### src/rtl/spi_master_pkg.sv
// Shared widths, timing constants, opcodes and FSM encodings for the SPI master.
package spi_master_pkg;

  localparam int FRAME_W   = 10;
  localparam int DATA_W    = 8;
  localparam int READ_WAIT = 3;
  localparam int GAP_CYC   = 1;
  localparam int SEL_CYC   = 2;
  localparam int TAIL_CYC  = 2;
  localparam int CNT_W     = $clog2(FRAME_W + 1);

  typedef logic [1:0] opcode_t;
  localparam opcode_t OP_WR_ADDR = 2'b00;
  localparam opcode_t OP_WR_DATA = 2'b01;
  localparam opcode_t OP_RD_ADDR = 2'b10;
  localparam opcode_t OP_RD_DATA = 2'b11;

  typedef logic [2:0] state_t;
  localparam state_t ST_IDLE  = 3'd0;
  localparam state_t ST_SEL   = 3'd1;
  localparam state_t ST_SHIFT = 3'd2;
  localparam state_t ST_TAIL  = 3'd3;
  localparam state_t ST_WAIT  = 3'd4;
  localparam state_t ST_RECV  = 3'd5;
  localparam state_t ST_GAP   = 3'd6;

  // Counter value on the final cycle of each state; the shared counter restarts at 0 on entry.
  function automatic logic [CNT_W-1:0] state_last(input state_t st);
    logic [CNT_W-1:0] last;
    case (st)
      ST_SEL:   last = CNT_W'(SEL_CYC - 1);
      ST_SHIFT: last = CNT_W'(FRAME_W - 1);
      ST_TAIL:  last = CNT_W'(TAIL_CYC - 1);
      ST_WAIT:  last = CNT_W'(READ_WAIT - 1);
      ST_RECV:  last = CNT_W'(DATA_W - 1);
      ST_GAP:   last = CNT_W'(GAP_CYC - 1);
      default:  last = '0;
    endcase
    return last;
  endfunction

endpackage

### src/rtl/spi_master_shift.sv
// Datapath for the SPI master: outgoing PISO, incoming SIPO and the shared state counter.
module spi_master_shift
  import spi_master_pkg::*;
(
  input  logic               clk,
  input  logic               rst_n,
  input  logic               load,
  input  logic [FRAME_W-1:0] load_word,
  input  logic               tx_shift,
  input  logic               rx_shift,
  input  logic               miso,
  input  logic               cnt_clr,
  input  logic               cnt_inc,
  output logic               tx_lsb,
  output logic               tx_msb,
  output logic [DATA_W-1:0]  rx_next,
  output logic [CNT_W-1:0]   cnt
);

  logic [FRAME_W-1:0] tx_q, tx_d;
  logic [DATA_W-1:0]  rx_q, rx_d;
  logic [CNT_W-1:0]   cnt_q, cnt_d;

  // Both registers shift right so the first bit on the wire is bit 0 of the word.
  always_comb begin
    tx_d = tx_q;
    if (load) begin
      tx_d = load_word;
    end else if (tx_shift) begin
      tx_d = {1'b0, tx_q[FRAME_W-1:1]};
    end

    rx_next = {miso, rx_q[DATA_W-1:1]};
    rx_d    = rx_shift ? rx_next : rx_q;

    cnt_d = cnt_q;
    if (cnt_clr) begin
      cnt_d = '0;
    end else if (cnt_inc) begin
      cnt_d = cnt_q + 1'b1;
    end
  end

  always_ff @(posedge clk or negedge rst_n) begin
    if (!rst_n) begin
      tx_q  <= '0;
      rx_q  <= '0;
      cnt_q <= '0;
    end else begin
      tx_q  <= tx_d;
      rx_q  <= rx_d;
      cnt_q <= cnt_d;
    end
  end

  assign tx_lsb = tx_q[0];
  assign tx_msb = tx_q[FRAME_W-1];
  assign cnt    = cnt_q;

endmodule

### src/rtl/spi_master.sv
// Host-side SPI initiator: serialises 10-bit command frames and collects read-data bytes.
module spi_master
  import spi_master_pkg::*;
(
  input  logic               clk,
  input  logic               rst_n,
  input  logic               cmd_valid,
  output logic               cmd_ready,
  input  logic [FRAME_W-1:0] cmd_word,
  output logic               SS_n,
  output logic               MOSI,
  input  logic               MISO,
  output logic               rd_valid,
  output logic [DATA_W-1:0]  rd_data,
  output logic               err,
  output logic               busy
);

  state_t            state_q, state_d;
  opcode_t           op_q, op_d;
  logic              raddr_seen_q, raddr_seen_d;
  logic              ss_n_q, ss_n_d;
  logic              mosi_q, mosi_d;
  logic              rd_valid_q, rd_valid_d;
  logic [DATA_W-1:0] rd_data_q, rd_data_d;
  logic              err_q, err_d;
  logic              ready_q, ready_d;
  logic              busy_q, busy_d;

  logic              load, tx_shift, rx_shift, cnt_clr, cnt_inc, last;
  logic              tx_lsb, tx_msb;
  logic [DATA_W-1:0] rx_next;
  logic [CNT_W-1:0]  cnt;
  opcode_t           cmd_op;

  assign cmd_op = cmd_word[FRAME_W-1 -: 2];
  assign last   = (cnt == state_last(state_q));

  // Outputs are computed from the next state so every port comes straight off a flop.
  always_comb begin
    state_d      = state_q;
    op_d         = op_q;
    raddr_seen_d = raddr_seen_q;
    rd_data_d    = rd_data_q;
    rd_valid_d   = 1'b0;
    err_d        = 1'b0;
    load         = 1'b0;
    rx_shift     = 1'b0;

    case (state_q)
      ST_IDLE: begin
        if (cmd_valid) begin
          if (cmd_op == OP_RD_DATA && !raddr_seen_q) begin
            err_d = 1'b1;
          end else begin
            op_d    = cmd_op;
            load    = 1'b1;
            state_d = ST_SEL;
          end
        end
      end
      ST_SEL: if (last) state_d = ST_SHIFT;
      ST_SHIFT: begin
        if (last) begin
          state_d = (op_q == OP_RD_DATA) ? ST_WAIT : ST_TAIL;
          if (op_q == OP_RD_ADDR) raddr_seen_d = 1'b1;
        end
      end
      ST_TAIL: if (last) state_d = ST_GAP;
      ST_WAIT: if (last) state_d = ST_RECV;
      ST_RECV: begin
        rx_shift = 1'b1;
        if (last) begin
          rd_data_d    = rx_next;
          rd_valid_d   = 1'b1;
          raddr_seen_d = 1'b0;
          state_d      = ST_GAP;
        end
      end
      ST_GAP: if (last) state_d = ST_IDLE;
      default: state_d = ST_IDLE;
    endcase

    tx_shift = (state_d == ST_SHIFT);
    cnt_clr  = (state_d != state_q);
    cnt_inc  = (state_q != ST_IDLE) && !cnt_clr;

    ss_n_d  = (state_d == ST_IDLE) || (state_d == ST_GAP);
    ready_d = (state_d == ST_IDLE);
    busy_d  = (state_d != ST_IDLE);

    case (state_d)
      ST_SEL:   mosi_d = (state_q == ST_IDLE) ? cmd_word[FRAME_W-1] : tx_msb;
      ST_SHIFT: mosi_d = tx_lsb;
      default:  mosi_d = 1'b0;
    endcase
  end

  always_ff @(posedge clk or negedge rst_n) begin
    if (!rst_n) begin
      state_q      <= ST_IDLE;
      op_q         <= OP_WR_ADDR;
      raddr_seen_q <= 1'b0;
      ss_n_q       <= 1'b1;
      mosi_q       <= 1'b0;
      rd_valid_q   <= 1'b0;
      rd_data_q    <= '0;
      err_q        <= 1'b0;
      ready_q      <= 1'b1;
      busy_q       <= 1'b0;
    end else begin
      state_q      <= state_d;
      op_q         <= op_d;
      raddr_seen_q <= raddr_seen_d;
      ss_n_q       <= ss_n_d;
      mosi_q       <= mosi_d;
      rd_valid_q   <= rd_valid_d;
      rd_data_q    <= rd_data_d;
      err_q        <= err_d;
      ready_q      <= ready_d;
      busy_q       <= busy_d;
    end
  end

  spi_master_shift u_shift (
    .clk       (clk),
    .rst_n     (rst_n),
    .load      (load),
    .load_word (cmd_word),
    .tx_shift  (tx_shift),
    .rx_shift  (rx_shift),
    .miso      (MISO),
    .cnt_clr   (cnt_clr),
    .cnt_inc   (cnt_inc),
    .tx_lsb    (tx_lsb),
    .tx_msb    (tx_msb),
    .rx_next   (rx_next),
    .cnt       (cnt)
  );

  assign cmd_ready = ready_q;
  assign SS_n      = ss_n_q;
  assign MOSI      = mosi_q;
  assign rd_valid  = rd_valid_q;
  assign rd_data   = rd_data_q;
  assign err       = err_q;
  assign busy      = busy_q;

endmodule

### config.mk
export PLATFORM = ihp-sg13g2
export DESIGN_NAME = spi_master
export DESIGN_NICKNAME = d
export VERILOG_FILES = /design/src/rtl/spi_master_pkg.sv /design/src/rtl/spi_master_shift.sv /design/src/rtl/spi_master.sv
export SDC_FILE = /design/constraint.sdc
export NUM_CORES = 1
export LEC_CHECK = 0
export BUFFER_PORTS_ARGS = -buffer_cell sg13g2_buf_1
export CORE_ASPECT_RATIO = 1.4
export CORE_MARGIN = 22
export CORE_UTILIZATION = 36
export CTS_BUF_LIST = sg13g2_buf_16
export DETAILED_ROUTE_END_ITERATION = 12
export MAX_ROUTING_LAYER = Metal4
export SYNTH_ARGS = -nofsm -noshare
export SYNTH_HDL_FRONTEND = slang
export SYNTH_HIERARCHICAL = 1
export SYNTH_SLANG_ARGS = --single-unit
### constraint.sdc
create_clock -name clk -period 4.12 [get_ports clk]
set_clock_uncertainty 0.15 [all_clocks]
set_input_delay 0.618 -clock clk [delete_from_list [all_inputs] [get_ports clk]]
set_output_delay 0.618 -clock clk [all_outputs]
set_load 0.02 [all_outputs]
# After elaboration in Yosys (flattened, before gate mapping)

Cells that the tools add are included.

Muxes and demuxes: 29
Add/sub/neg operators: 1
Equality and inequality tests: 17
Reduce and logical (&&, ||, !) cells: 17
Bitwise logic cells: 1

Operator list:

| operator                                                         | number |
|---|---|
| 3-bit two-way mux                                                | 8 |
| 10-bit two-way mux                                               | 2 |
| 3-bit case mux with 6 select lines                               | 1 |
| 4-bit case mux with 4 select lines                               | 1 |
| 1-bit two-way mux                                                | 13 |
| 3-bit == test (second input constant)                            | 4 |
| 3-bit by 2-bit == test with 1-bit output (second input constant) | 3 |
| 4-bit two-way mux                                                | 2 |
| 2-bit == test (second input constant)                            | 3 |
| 3-bit by 1-bit == test with 1-bit output (second input constant) | 2 |
| 3-bit zero test                                                  | 2 |
| 2-bit != test (second input constant)                            | 3 |
| 2-bit nonzero test                                               | 3 |
| 3-bit nonzero test                                               | 2 |
| 4-bit by 1-bit adder with 4-bit output (second input constant)   | 1 |
| 4-bit == test                                                    | 1 |
| 1-bit case mux with 2 select lines                               | 2 |
| 4-bit AND reduction                                              | 1 |
| 2-bit OR reduction                                               | 2 |
| 3-bit != test                                                    | 1 |
| 3-bit AND reduction                                              | 1 |
| 1-bit logical AND                                                | 2 |
| 1-bit zero test                                                  | 2 |
| 2-bit AND reduction                                              | 1 |
| other kinds (2)                                                  | 2 |

Logic and storage cells: 78
Output and inout bits: 14
Register bits: 42

# Longest topological paths before layout

Gate-level depths: netlist of run 1.

Depth in word-level cells: 11
Depth in mapped cells: 12
Gate-level depth less buffers: 9

# Modules after synthesis

The synthesis of run 1 kept the hierarchy.

By module, submodules not included:

| module           | instances | seq. area each (µm²) | cells an instance | area an instance (µm²) |
|---|---|---|---|---|
| spi_master       | 1         | 979.8                | 123               | 2039.4 |
| spi_master_shift | 1         | 1028.8               | 84                | 1691.0 |

# Least setup slack after synthesis of run 1

No wires, ideal clock.

Path kind: input -> register
From: in cmd_word[9]
To: reg u_shift.cnt_q[3], in the netlist u_shift/cnt[3]
Library setup time: 0.122 ns
Slack: 2.263 ns
Stages on the path: 9
Arrival time: 1.585 ns
Data required time: 3.848 ns
Path buffers: 1
Cell sequence: nand3_1 and2_1 buf_2 a21oi_1 a21oi_1 o21ai_1 nand4_1 xor2_1 nor2_1

Longest elaborated chain between the ends: 9
Elaborated cells on any way between the ends: 10

RTL lines:

| element                             | line                   | RTL |
|---|---|---|
| from (decl)                         | spi_master.sv:9        | `input logic [FRAME_W-1:0] cmd_word,` |
| 2-bit == test                       | spi_master.sv:53       | `if (cmd_op == OP_RD_DATA && !raddr_seen_q) begin` |
| 1-bit logical AND                   | spi_master.sv:53       |  |
| 3-bit two-way mux                   | spi_master.sv:53       |  |
| 3-bit two-way mux                   | spi_master.sv:52       | `if (cmd_valid) begin` |
| 3-bit case mux with 6 select lines  | spi_master.sv:50       | `case (state_q)` |
| 3-bit != test                       | spi_master.sv:85       | `cnt_clr = (state_d != state_q);` |
| 1-bit zero test                     | spi_master.sv:86       | `cnt_inc = (state_q != ST_IDLE) && !cnt_clr;` |
| 1-bit logical AND                   | spi_master.sv:86       |  |
| net cnt_inc                         | spi_master.sv:30       | `logic load, tx_shift, rx_shift, cnt_clr, cnt_inc, last;` |
| 2-bit nonzero test (no source line) | --                     |  |
| to (signal assigned)                | spi_master_shift.sv:52 | `cnt_q <= cnt_d;` |
| to (decl)                           | spi_master_shift.sv:22 | `logic [CNT_W-1:0] cnt_q, cnt_d;` |

The timed path passes the listed nets, and every way through them passes these cells.
A chain may end at the register's enable or synchronous reset.

# Worst setup path in the final report of run 1

From: reg state_q[2]
To: reg u_shift.tx_q[3]

Longest elaborated chain between the ends: 8
Elaborated cells on any way between the ends: 23

RTL lines:

| element                                                                                                     | line                                   | RTL |
|---|---|---|
| from (decl)                                                                                                 | spi_master.sv:19                       | `state_t state_q, state_d;` |
| from (signal assigned)                                                                                      | spi_master.sv:112                      | `state_q <= state_d;` |
| 3-bit by 2-bit == test with 1-bit output / 3-bit by 1-bit == test with 1-bit output (equally long branches) | spi_master_pkg.sv:30, spi_master.sv:50 |  |
| 2-bit OR reduction (no source line)                                                                         | --                                     |  |
| 4-bit case mux with 4 select lines                                                                          | spi_master_pkg.sv:30                   | `case (st)` |
| 4-bit == test                                                                                               | spi_master.sv:37                       | `assign last = (cnt == state_last(state_q));` |
| 3-bit two-way mux, on equally long branches                                                                 | --                                     |  |
| 3-bit case mux with 6 select lines (*)                                                                      | spi_master.sv:50                       |  |
| 3-bit by 2-bit == test with 1-bit output (*)                                                                | spi_master.sv:84                       | `tx_shift = (state_d == ST_SHIFT);` |
| net tx_shift                                                                                                | spi_master.sv:30                       |  |
| 2-bit nonzero test (no source line) (*)                                                                     | --                                     |  |
| to (signal assigned)                                                                                        | spi_master_shift.sv:50                 | `tx_q <= tx_d;` |
| to (decl)                                                                                                   | spi_master_shift.sv:20                 | `logic [FRAME_W-1:0] tx_q, tx_d;` |

Mark *: on every way through the listed nets, which the timed path passes. The rest lies on a longest branch.

==> impl_metrics.json, run 1 <==
{
  "status": "complete, no violations",
  "fmax_ghz": 0.473,
  "syn_avg_cell_area_sq_um": 18.0,
  "post_cts.repair.setup_buffers": 0,
  "cts_buffers": 9,
  "final-instance-count-excl-fill": 255,
  "power.leakage_nw": 380,
  "dieWidth_um": 130,
  "postRouteAntennaNets": 0,
  "crit_required_ns": 4.01,
  "yosysTopAreaCell": "dfrbpq_1",
  "period_share_pct": 51.3,
  "finalPower_w": 0.00163,
  "nWellTaps": 0,
  "drive_gt1_share_pct": 6.27,
  "nets": 264,
  "cts_tree": "built",
  "crit_fanout": 8,
  "rows": 31,
  "worst-r2r-cell-count": 11,
  "drv_fanout": 0,
  "synth_seq_area_share_pct": 53.8,
  "tns_ns": 0,
  "netlist_top_cells_area": "dfrbpq_1, mux2_1, a21oi_1",
  "syn_inst": 207,
  "grt-ovfl-total": 0,
  "ys_types": 32,
  "setup_viol": 0,
  "vdd_drop_max_mv": 3.25,
  "critPathArrivalTime_ns": 2.00,
  "grt_pass1_wl_mm": 9.30,
  "start_kind": "flop",
  "cts_buffer_depth": 2,
  "initial_core_util_pct": 37.1,
  "ioPinCount": 28,
  "synth_nets": 221,
  "hold_violations": 0,
  "grt_pass1_vias": 1501,
  "hpwl_mm": 4.64,
  "worst-setup-path-type": "reg -> reg",
  "vias": 1487,
  "ctsHtreeMaxLevel": 3,
  "routed_via_density": 5.83,
  "drt_iter0_drc": 52,
  "root_buffer": "buf_16",
  "antenna_found_initial": 0,
  "syn_to_final_growth_pct": 16.2,
  "wl_per_cell_um": 23.6,
  "grt_usage_pct": 5.64,
  "max_slew.worst_pin.slew_ns": 0.422,
  "maxCapViolations": 0,
  "gp_congestion": 0.605,
  "drt-total-wl_mm": 6.01,
  "cts_sinks": 41,
  "diodes": 0,
  "grt_max_degree": 9,
  "fill_cells": 619,
  "rsz0062_at_grt": "no",
  "yosysWarnings": 4,
  "powerDensity_nw_per_um2": 375,
  "synth_top_area_share_pct": 53.8,
  "final_common_cell": "buf_1",
  "layout_common_cells": "buf_1, dfrbpq_1, nand2_1",
  "period_minus_slack_ns": 2.12,
  "core_sq_um": 10100,
  "hold_depth": 1,
  "netlist_area_sq_um": 3730,
  "slew_headroom_pct": 83.2,
  "synth-seq-cells": 41,
  "drc_errors": 0,
  "die_area_sq_um": 21400,
  "portBuffers": 27,
  "hold_path_class": "reg -> reg",
  "synthFlopType": "dfrbpq_1",
  "final_max_slew_viol_count": 0,
  "drtPass1Iterations": 4,
  "path_clk_slew_ns": 0.02,
  "die_y_um": 164,
  "cp-end-kind": "flop",
  "clk_latency_ns": 0.16,
  "cts_resized": 0,
  "ctsHoldBuffers": 0,
  "dpl.cell_count": 239
}
-- sequential cells by signal, summed over array words and instances, names as in the netlist, 2 cells and up --
signal / count
u_shift/tx_q: 10
rd_data: 8
u_shift/rx_q: 7
u_shift/cnt: 4
state_q: 3
op_q: 2
-- area by class of cell --
| class | count | area (sq um) | share of cell area, % |
|---|---|---|---|
| Sequential cell | 41 | 2010 | 46.3 |
| Multi-Input combinational cell | 147 | 1530 | 35.2 |
| Clock buffer | 9 | 408 | 9.42 |
| Timing Repair Buffer | 42 | 305 | 7.03 |
| Inverter | 9 | 49.0 | 1.13 |
| Clock inverter | 7 | 38.1 | 0.879 |
-- synth_stat cells, types with 2 or more instances --
cell / n
a221oi_1: 3
nor3_1: 2
a21o_1: 2
buf_1: 2
xor2_1: 3
nor4_1: 4
nand4_1: 2
nand3_1: 2
dfrbpq_1: 41
buf_8: 3
mux2_1: 17
o21ai_1: 19
inv_1: 9
or2_2: 2
a21oi_1: 21
nand2_1: 25
nor2b_1: 12
nor2_1: 12
nand2b_1: 5
buf_4: 3
and2_1: 6
buf_2: 2
-- cells by family (layout without fill, tap and decap cells) --
| family | Yosys count | after routing | share of synthesized area, % |
|---|---|---|---|
| xor+xnor | 4 | 4 | 1.56 |
| compound gates | 46 | 46 | 12.0 |
| mux | 17 | 17 | 8.27 |
| simple gates | 80 | 80 | 19.1 |
| flops | 41 | 41 | 53.8 |
| buf+inv | 19 | 67 | 5.25 |
-- stage by stage --
stage	area (sq um)	util, %	setup WS (ns)	hold WS [ns]
final	4330	43.1	2.00	0.164
after global routing	4330	43.1	1.85	0.173
after CTS	4330	43.1	2.01	0.168
after detailed placement	3890	38.6	1.93	0.161
after global placement	3890	38.6	1.93	0.158
after floorplan	3730	-	2.26	0.121
-- path summary, 6_finish.rpt --
path	startpoint	endpoint	slack, ns
worst min-delay path	rd_data[1]	rd_data[1]	0.16
min in group asynchronous	rst_n	rd_data[7]	0.57
worst max register to register	state_q[2]	u_shift/tx_q[3]	2.00
worst min register to register	rd_data[1]	rd_data[1]	0.16
worst max-delay path	state_q[2]	u_shift/tx_q[3]	2.00
max in group asynchronous	rst_n	state_q[1]	2.70
-- power breakdown --
| part | switching (W) | total [W] | internal (W) |
|---|---|---|---|
| registers | 0.0000453 | 0.000734 | 0.000689 |
| logic | 0.000261 | 0.000437 | 0.000177 |
| clock network | 0.000132 | 0.000454 | 0.000322 |
-- critical path: stages (launching register included) --
cell	delay, ns
dfrbpq_1	0.23
buf_1	0.17
and2_1	0.11
o21ai_1	0.09
a221oi_1	0.32
or4_1	0.22
and4_1	0.20
and2_1	0.14
buf_1	0.16
nor2b_1	0.06
a21oi_1	0.08
o21ai_1	0.06
-- routing by layer --
layer	track usage [%]	routed length (um)	vias up
Metal4	0	6	0
Metal5	-	0	-
Metal2	11.5	3630	651
Metal1	-	-	833
Metal3	5.49	2380	3
No activity file was read; power rests on OpenSTA's default activity.
==> run 2, diff against run 1 <==
ABC_AREA = 1   (was default)
clock period = 2.1 ns   (was 4.12 ns; I/O delays follow)
==> impl_metrics.json, run 2 <==
{
  "synthFlopType": "dfrbpq_1",
  "cp-end-kind": "flop",
  "syn_to_final_growth_pct": 17.2,
  "max_slew.worst_pin.slew_ns": 0.269,
  "ioPinCount": 28,
  "yosysWarnings": 4,
  "layout_common_cells": "buf_1, dfrbpq_1, inv_1",
  "r2r_end": "u_shift/tx_q[5]",
  "largest_reg_flops": 10,
  "grt_usage_pct": 5.81,
  "drt-total-wl_mm": 5.92,
  "ctsHoldBuffers": 0,
  "grt_max_degree": 9,
  "synth_top_area_share_pct": 54.6,
  "vias": 1504,
  "nWellTaps": 0,
  "final_common_cell": "buf_1",
  "tns_ns": 0,
  "syn_avg_cell_area_sq_um": 17.2,
  "vdd_drop_max_mv": 8.39,
  "setup_viol": 0,
  "syn_inst": 214,
  "grt_pass1_wl_mm": 9.50,
  "gp_congestion": 0.602,
  "reg2reg_slack_ns": 0.16,
  "drv_fanout": 0,
  "ctsHtreeMaxLevel": 3,
  "diodes": 0,
  "wl_per_cell_um": 22.2,
  "rows": 31,
  "portBuffers": 27,
  "crit_required_ns": 1.97,
  "die_area_sq_um": 21200,
  "antenna_found_initial": 0,
  "place_area_sq_um": 3840,
  "powerDensity_nw_per_um2": 810,
  "dieWidth_um": 129,
  "ys_types": 25,
  "critPathArrivalTime_ns": 1.82,
  "power.leakage_nw": 376,
  "netlist_area_sq_um": 3680,
  "fmax_ghz": 0.514,
  "nets": 276,
  "slew_headroom_pct": 89.3,
  "endpoint": "u_shift/tx_q[5]",
  "path_clk_slew_ns": 0.02,
  "grt-ovfl-total": 0,
  "hold_path_class": "reg -> reg",
  "cts_buffer_depth": 2,
  "cts_buffers": 9,
  "synth-seq-cells": 41,
  "routed_via_density": 5.63,
  "status": "complete, no violations",
  "drc_errors": 0,
  "yosysMostFrequentCell": "dfrbpq_1",
  "cp-startpoint": "state_q[1]",
  "hpwl_mm": 4.67,
  "synth_commonest_cells": "dfrbpq_1, nand2_1, inv_1, nor2_1, mux2_1",
  "synth_seq_area_share_pct": 54.6,
  "final_max_slew_viol_count": 0,
  "drive_gt1_share_pct": 13.9,
  "fin_area_sq_um": 4310,
  "top_register": "u_shift/tx_q",
  "netlist_top_cells_area": "dfrbpq_1, mux2_1, nand2_1",
  "synth_nets": 228,
  "clk_latency_ns": 0.16,
  "worst-setup-path-type": "reg -> reg",
  "grt_pass1_vias": 1552,
  "hold_depth": 2,
  "die_y_um": 164,
  "rsz0062_at_grt": "no",
  "root_buffer": "buf_16",
  "period_minus_slack_ns": 1.94,
  "hold_violations": 0,
  "crit_fanout": 8,
  "cts_tree": "built",
  "core_sq_um": 9960,
  "start_kind": "flop",
  "cts_sinks": 41,
  "worst-r2r-cell-count": 17,
  "initial_core_util_pct": 36.9,
  "maxCapViolations": 0,
  "postRouteAntennaNets": 0,
  "drt_iter0_drc": 43,
  "period_share_pct": 92.6,
  "drtPass1Iterations": 4,
  "yosysTopAreaCell": "dfrbpq_1",
  "r2r_start": "state_q[1]"
}
run 2: cell types whose count changed in the layout (fill, tap and decap cells not counted), sizes merged, moves of 5 or more:
cell	delta
nor2	+18
inv	+17
nand2	+10
nand3	+10
nor3	+10
a21oi	-8
nor2b	-7
o21ai	-7
and2	-6
nand2b	-5
nor4	-5
run 2: logic make-up after synthesis:
| group | Yosys count | synth area share [%] |
|---|---|---|
| AND/OR/NAND/NOR | 97 | 22.7 |
| multiplexers | 14 | 6.91 |
| AO/OA/AOI/OAI | 29 | 7.45 |
| flip-flops | 41 | 54.6 |
| buffers and inverters | 33 | 8.29 |
run 2: stage by stage:
step	cells	hold WS, ns	utilization [%]	power (W)	setup slack, ns
finish	267	0.138	43.3	0.00349	0.156
global route	267	0.160	43.3	0.00368	0.0000497
CTS	265	0.143	43.0	0.00348	0.0701
detailed placement	249	0.136	38.5	0.00259	0.0866
global placement	249	0.131	38.5	0.00257	0.159
floorplan	214	0.112	-	0.00243	0.386
run 2: worst min path at each step:
stage,start,to
after floorplan,raddr_seen_q,raddr_seen_q
after detailed placement,u_shift/tx_q[1],u_shift/tx_q[1]
final,u_shift/tx_q[4],u_shift/tx_q[4]
after global placement,u_shift/tx_q[3],u_shift/tx_q[3]
after global routing,u_shift/tx_q[4],u_shift/tx_q[4]
after CTS,u_shift/tx_q[1],u_shift/tx_q[1]
run 2: cell type report:
class	count	area, sq um
clock buffer	9	408
multi-input combinational	140	1370
inverter	26	158
timing repair buffer	44	323
fill	619	5640
clock inverter	7	38.1
sequential	41	2010
run 2: power breakdown:
group	total, W	internal, W	switching (W)
sequential	0.00163	0.00151	0.000129
clock	0.000884	0.000632	0.000252
combinational	0.000971	0.000376	0.000595
total	0.00349	0.00251	0.000976
run 2: metal layers:
| layer | wire length (um) | global-route usage [%] |
|---|---|---|
| Metal5 | 0 | - |
| Metal4 | 80 | 0 |
| Metal2 | 3610 | 11.8 |
| Metal3 | 2230 | 5.66 |
run 2: worst max-delay path, stage by stage, from the launching register on:
cell      delay (ns)
dfrbpq_2        0.23
inv_2           0.07
nand2_1         0.06
nand2_1         0.06
nand2_1         0.06
nand3_1         0.15
nor2_2          0.19
nor2_2          0.09
nor2_2          0.06
nand2_2         0.09
inv_1           0.06
nor2_2          0.04
inv_1           0.04
nor2_1          0.05
nor2_2          0.10
buf_1           0.18
nand2_1         0.08
o21ai_1         0.05
run 2: timing repair:
item / in CTS / in global routing
resized for setup: 0 / 4
setup buffers: 0 / 2
endpoints found under the setup margin: 0 / 12
==> run 3, diff against run 2 <==
CORE_MARGIN = default   (was 22)
clock period = 1.67 ns   (was 2.1 ns; I/O delays follow)
==> impl_metrics.json, run 3 (synthesized netlist as in run 2, its figures left out) <==
{
  "period_share_pct": 103,
  "layout_setup_ws_ns": -0.0448,
  "worst-setup-path-type": "reg -> reg",
  "core_sq_um": 9960,
  "period_minus_slack_ns": 1.71,
  "largest_reg_flops": 10,
  "fin_hold_ws_ns": 0.138,
  "drt_iter0_drc": 88,
  "grt_pass1_wl_mm": 10.2,
  "drive_gt1_share_pct": 19.1,
  "cts_buffer_depth": 2,
  "layout_common_cells": "buf_1, dfrbpq_1, inv_1",
  "initial_core_util_pct": 36.9,
  "setup_viol": 12,
  "drc_errors": 0,
  "dpl.cell_count": 286,
  "drv_fanout": 0,
  "portBuffers": 27,
  "fmax_ghz": 0.583,
  "hold_violations": 0,
  "wl_per_cell_um": 20.6,
  "crit_fanout": 7,
  "vias": 1689,
  "final_util_pct": 47.8,
  "hpwl_mm": 4.65,
  "hold_path_class": "reg -> reg",
  "rsz0062_at_grt": "yes",
  "postRouteAntennaNets": 0,
  "critPathArrivalTime_ns": 1.59,
  "start_kind": "flop",
  "final_common_cell": "buf_1",
  "diodes": 0,
  "path_clk_slew_ns": 0.02,
  "path_cells": "nor2_2 -> nand3_1 -> nand2_1 -> nand2_2 -> nor2_2 -> nor2b_1 -> nor2_2 -> nand2_2 -> nand2_2 -> nand2_2 -> nor3_2 -> nand2_2 -> nor2_2 -> nor2_1 -> nor3_1",
  "final-instance-count-excl-fill": 309,
  "drt-total-wl_mm": 6.38,
  "place_area_sq_um": 4180,
  "top_register": "u_shift/tx_q",
  "cts_sinks": 41,
  "drtPass1Iterations": 4,
  "gp_congestion": 0.581,
  "grt_pass1_vias": 1724,
  "fill_cells": 596,
  "syn_to_final_growth_pct": 29.4,
  "antenna_found_initial": 0,
  "rows": 31,
  "powerDensity_nw_per_um2": 1020,
  "slowest_delay_ns": 0.23,
  "clk_latency_ns": 0.16,
  "slew_headroom_pct": 91.1,
  "crit_required_ns": 1.54,
  "cts_tree": "built",
  "ctsHoldBuffers": 0,
  "ioPinCount": 28,
  "maxCapViolations": 0,
  "die_area_sq_um": 18600,
  "nets": 318,
  "dieWidth_um": 120,
  "grt_max_degree": 9,
  "crit_path_top_delay_cell": "dfrbpq_2",
  "grt_usage_pct": 6.90,
  "max_slew.worst_pin.slew_ns": 0.223,
  "cp-end-kind": "flop",
  "grt-ovfl-total": 0,
  "cts_buffers": 9,
  "routed_via_density": 5.47,
  "status": "finished, violations left",
  "ctsHtreeMaxLevel": 3,
  "final_max_slew_viol_count": 0,
  "violations": "negative setup slack",
  "power.leakage_nw": 353,
  "crit_path_frequent_cell": "nand2_2",
  "die_y_um": 155,
  "root_buffer": "buf_16",
  "vdd_drop_max_mv": 8.32,
  "fin_area_sq_um": 4760,
  "nWellTaps": 0
}
-- run 3: changes by cell type in the layout (fill, tap and decap cells not counted), sizes merged --
cell,before,now
buf,53,95
-- run 3: timing repair --
action | CTS | global route
setup buffers | 7 | 0
gates resized for setup | 9 | 10
setup endpoints to repair | 17 | 21
pin swaps | 4 | 2
-- run 3: critical path: cells and delay by family (launching register included) --
family | cells | cell delay [ns]
flip-flops | 1 | 0.23
AND/OR/NAND/NOR | 15 | 1.19
-- run 3: per-stage QoR --
step	setup slack, ns	total power (W)	TNS [ns]
after floorplan	-0.00632	0.00308	-0.00632
after global placement	-0.0558	0.00353	-0.256
after detailed placement	-0.114	0.00354	-0.820
after CTS	-0.00943	0.00477	-0.0336
after global routing	-0.189	0.00511	-2.17
final	-0.0448	0.00485	-0.242
-- run 3: area by class of cell --
cell class | instances | area, sq um | share of cell area, %
repair buffers | 86 | 697 | 14.6
clock inverters | 7 | 38.1 | 0.801
multi-input cells | 140 | 1440 | 30.3
flip-flops and latches | 41 | 2010 | 42.3
clock buffers | 9 | 408 | 8.58
inverters | 26 | 160 | 3.36
-- run 3: final timing paths --
kind / startpoint / end / slack (ns) / cells after the start
hold reg to reg: u_shift/tx_q[5] / u_shift/tx_q[5] / 0.14 / 2
hold / removal: u_shift/tx_q[5] / u_shift/tx_q[5] / 0.14 / 2
max in group asynchronous: rst_n / u_shift/tx_q[9] / 0.74 / 3
min in group asynchronous: rst_n / busy / 0.20 / 1
setup reg to reg: state_q[2] / u_shift/cnt[3] / -0.04 / 15
setup / recovery: state_q[2] / u_shift/cnt[3] / -0.04 / 15
-- run 3: power breakdown --
part	total, W	switching (W)	internal, W
logic	0.00168	0.000916	0.000765
clock network	0.00112	0.000327	0.000795
registers	0.00204	0.000149	0.00190
-- run 3: routing by layer --
layer   track usage, %  up-vias  wire length (um)
Metal5               -        -                 0
Metal3            6.75       27              2340
Metal1               -      916                 -
Metal2            14.0      746              3870
Metal4               0        0               159
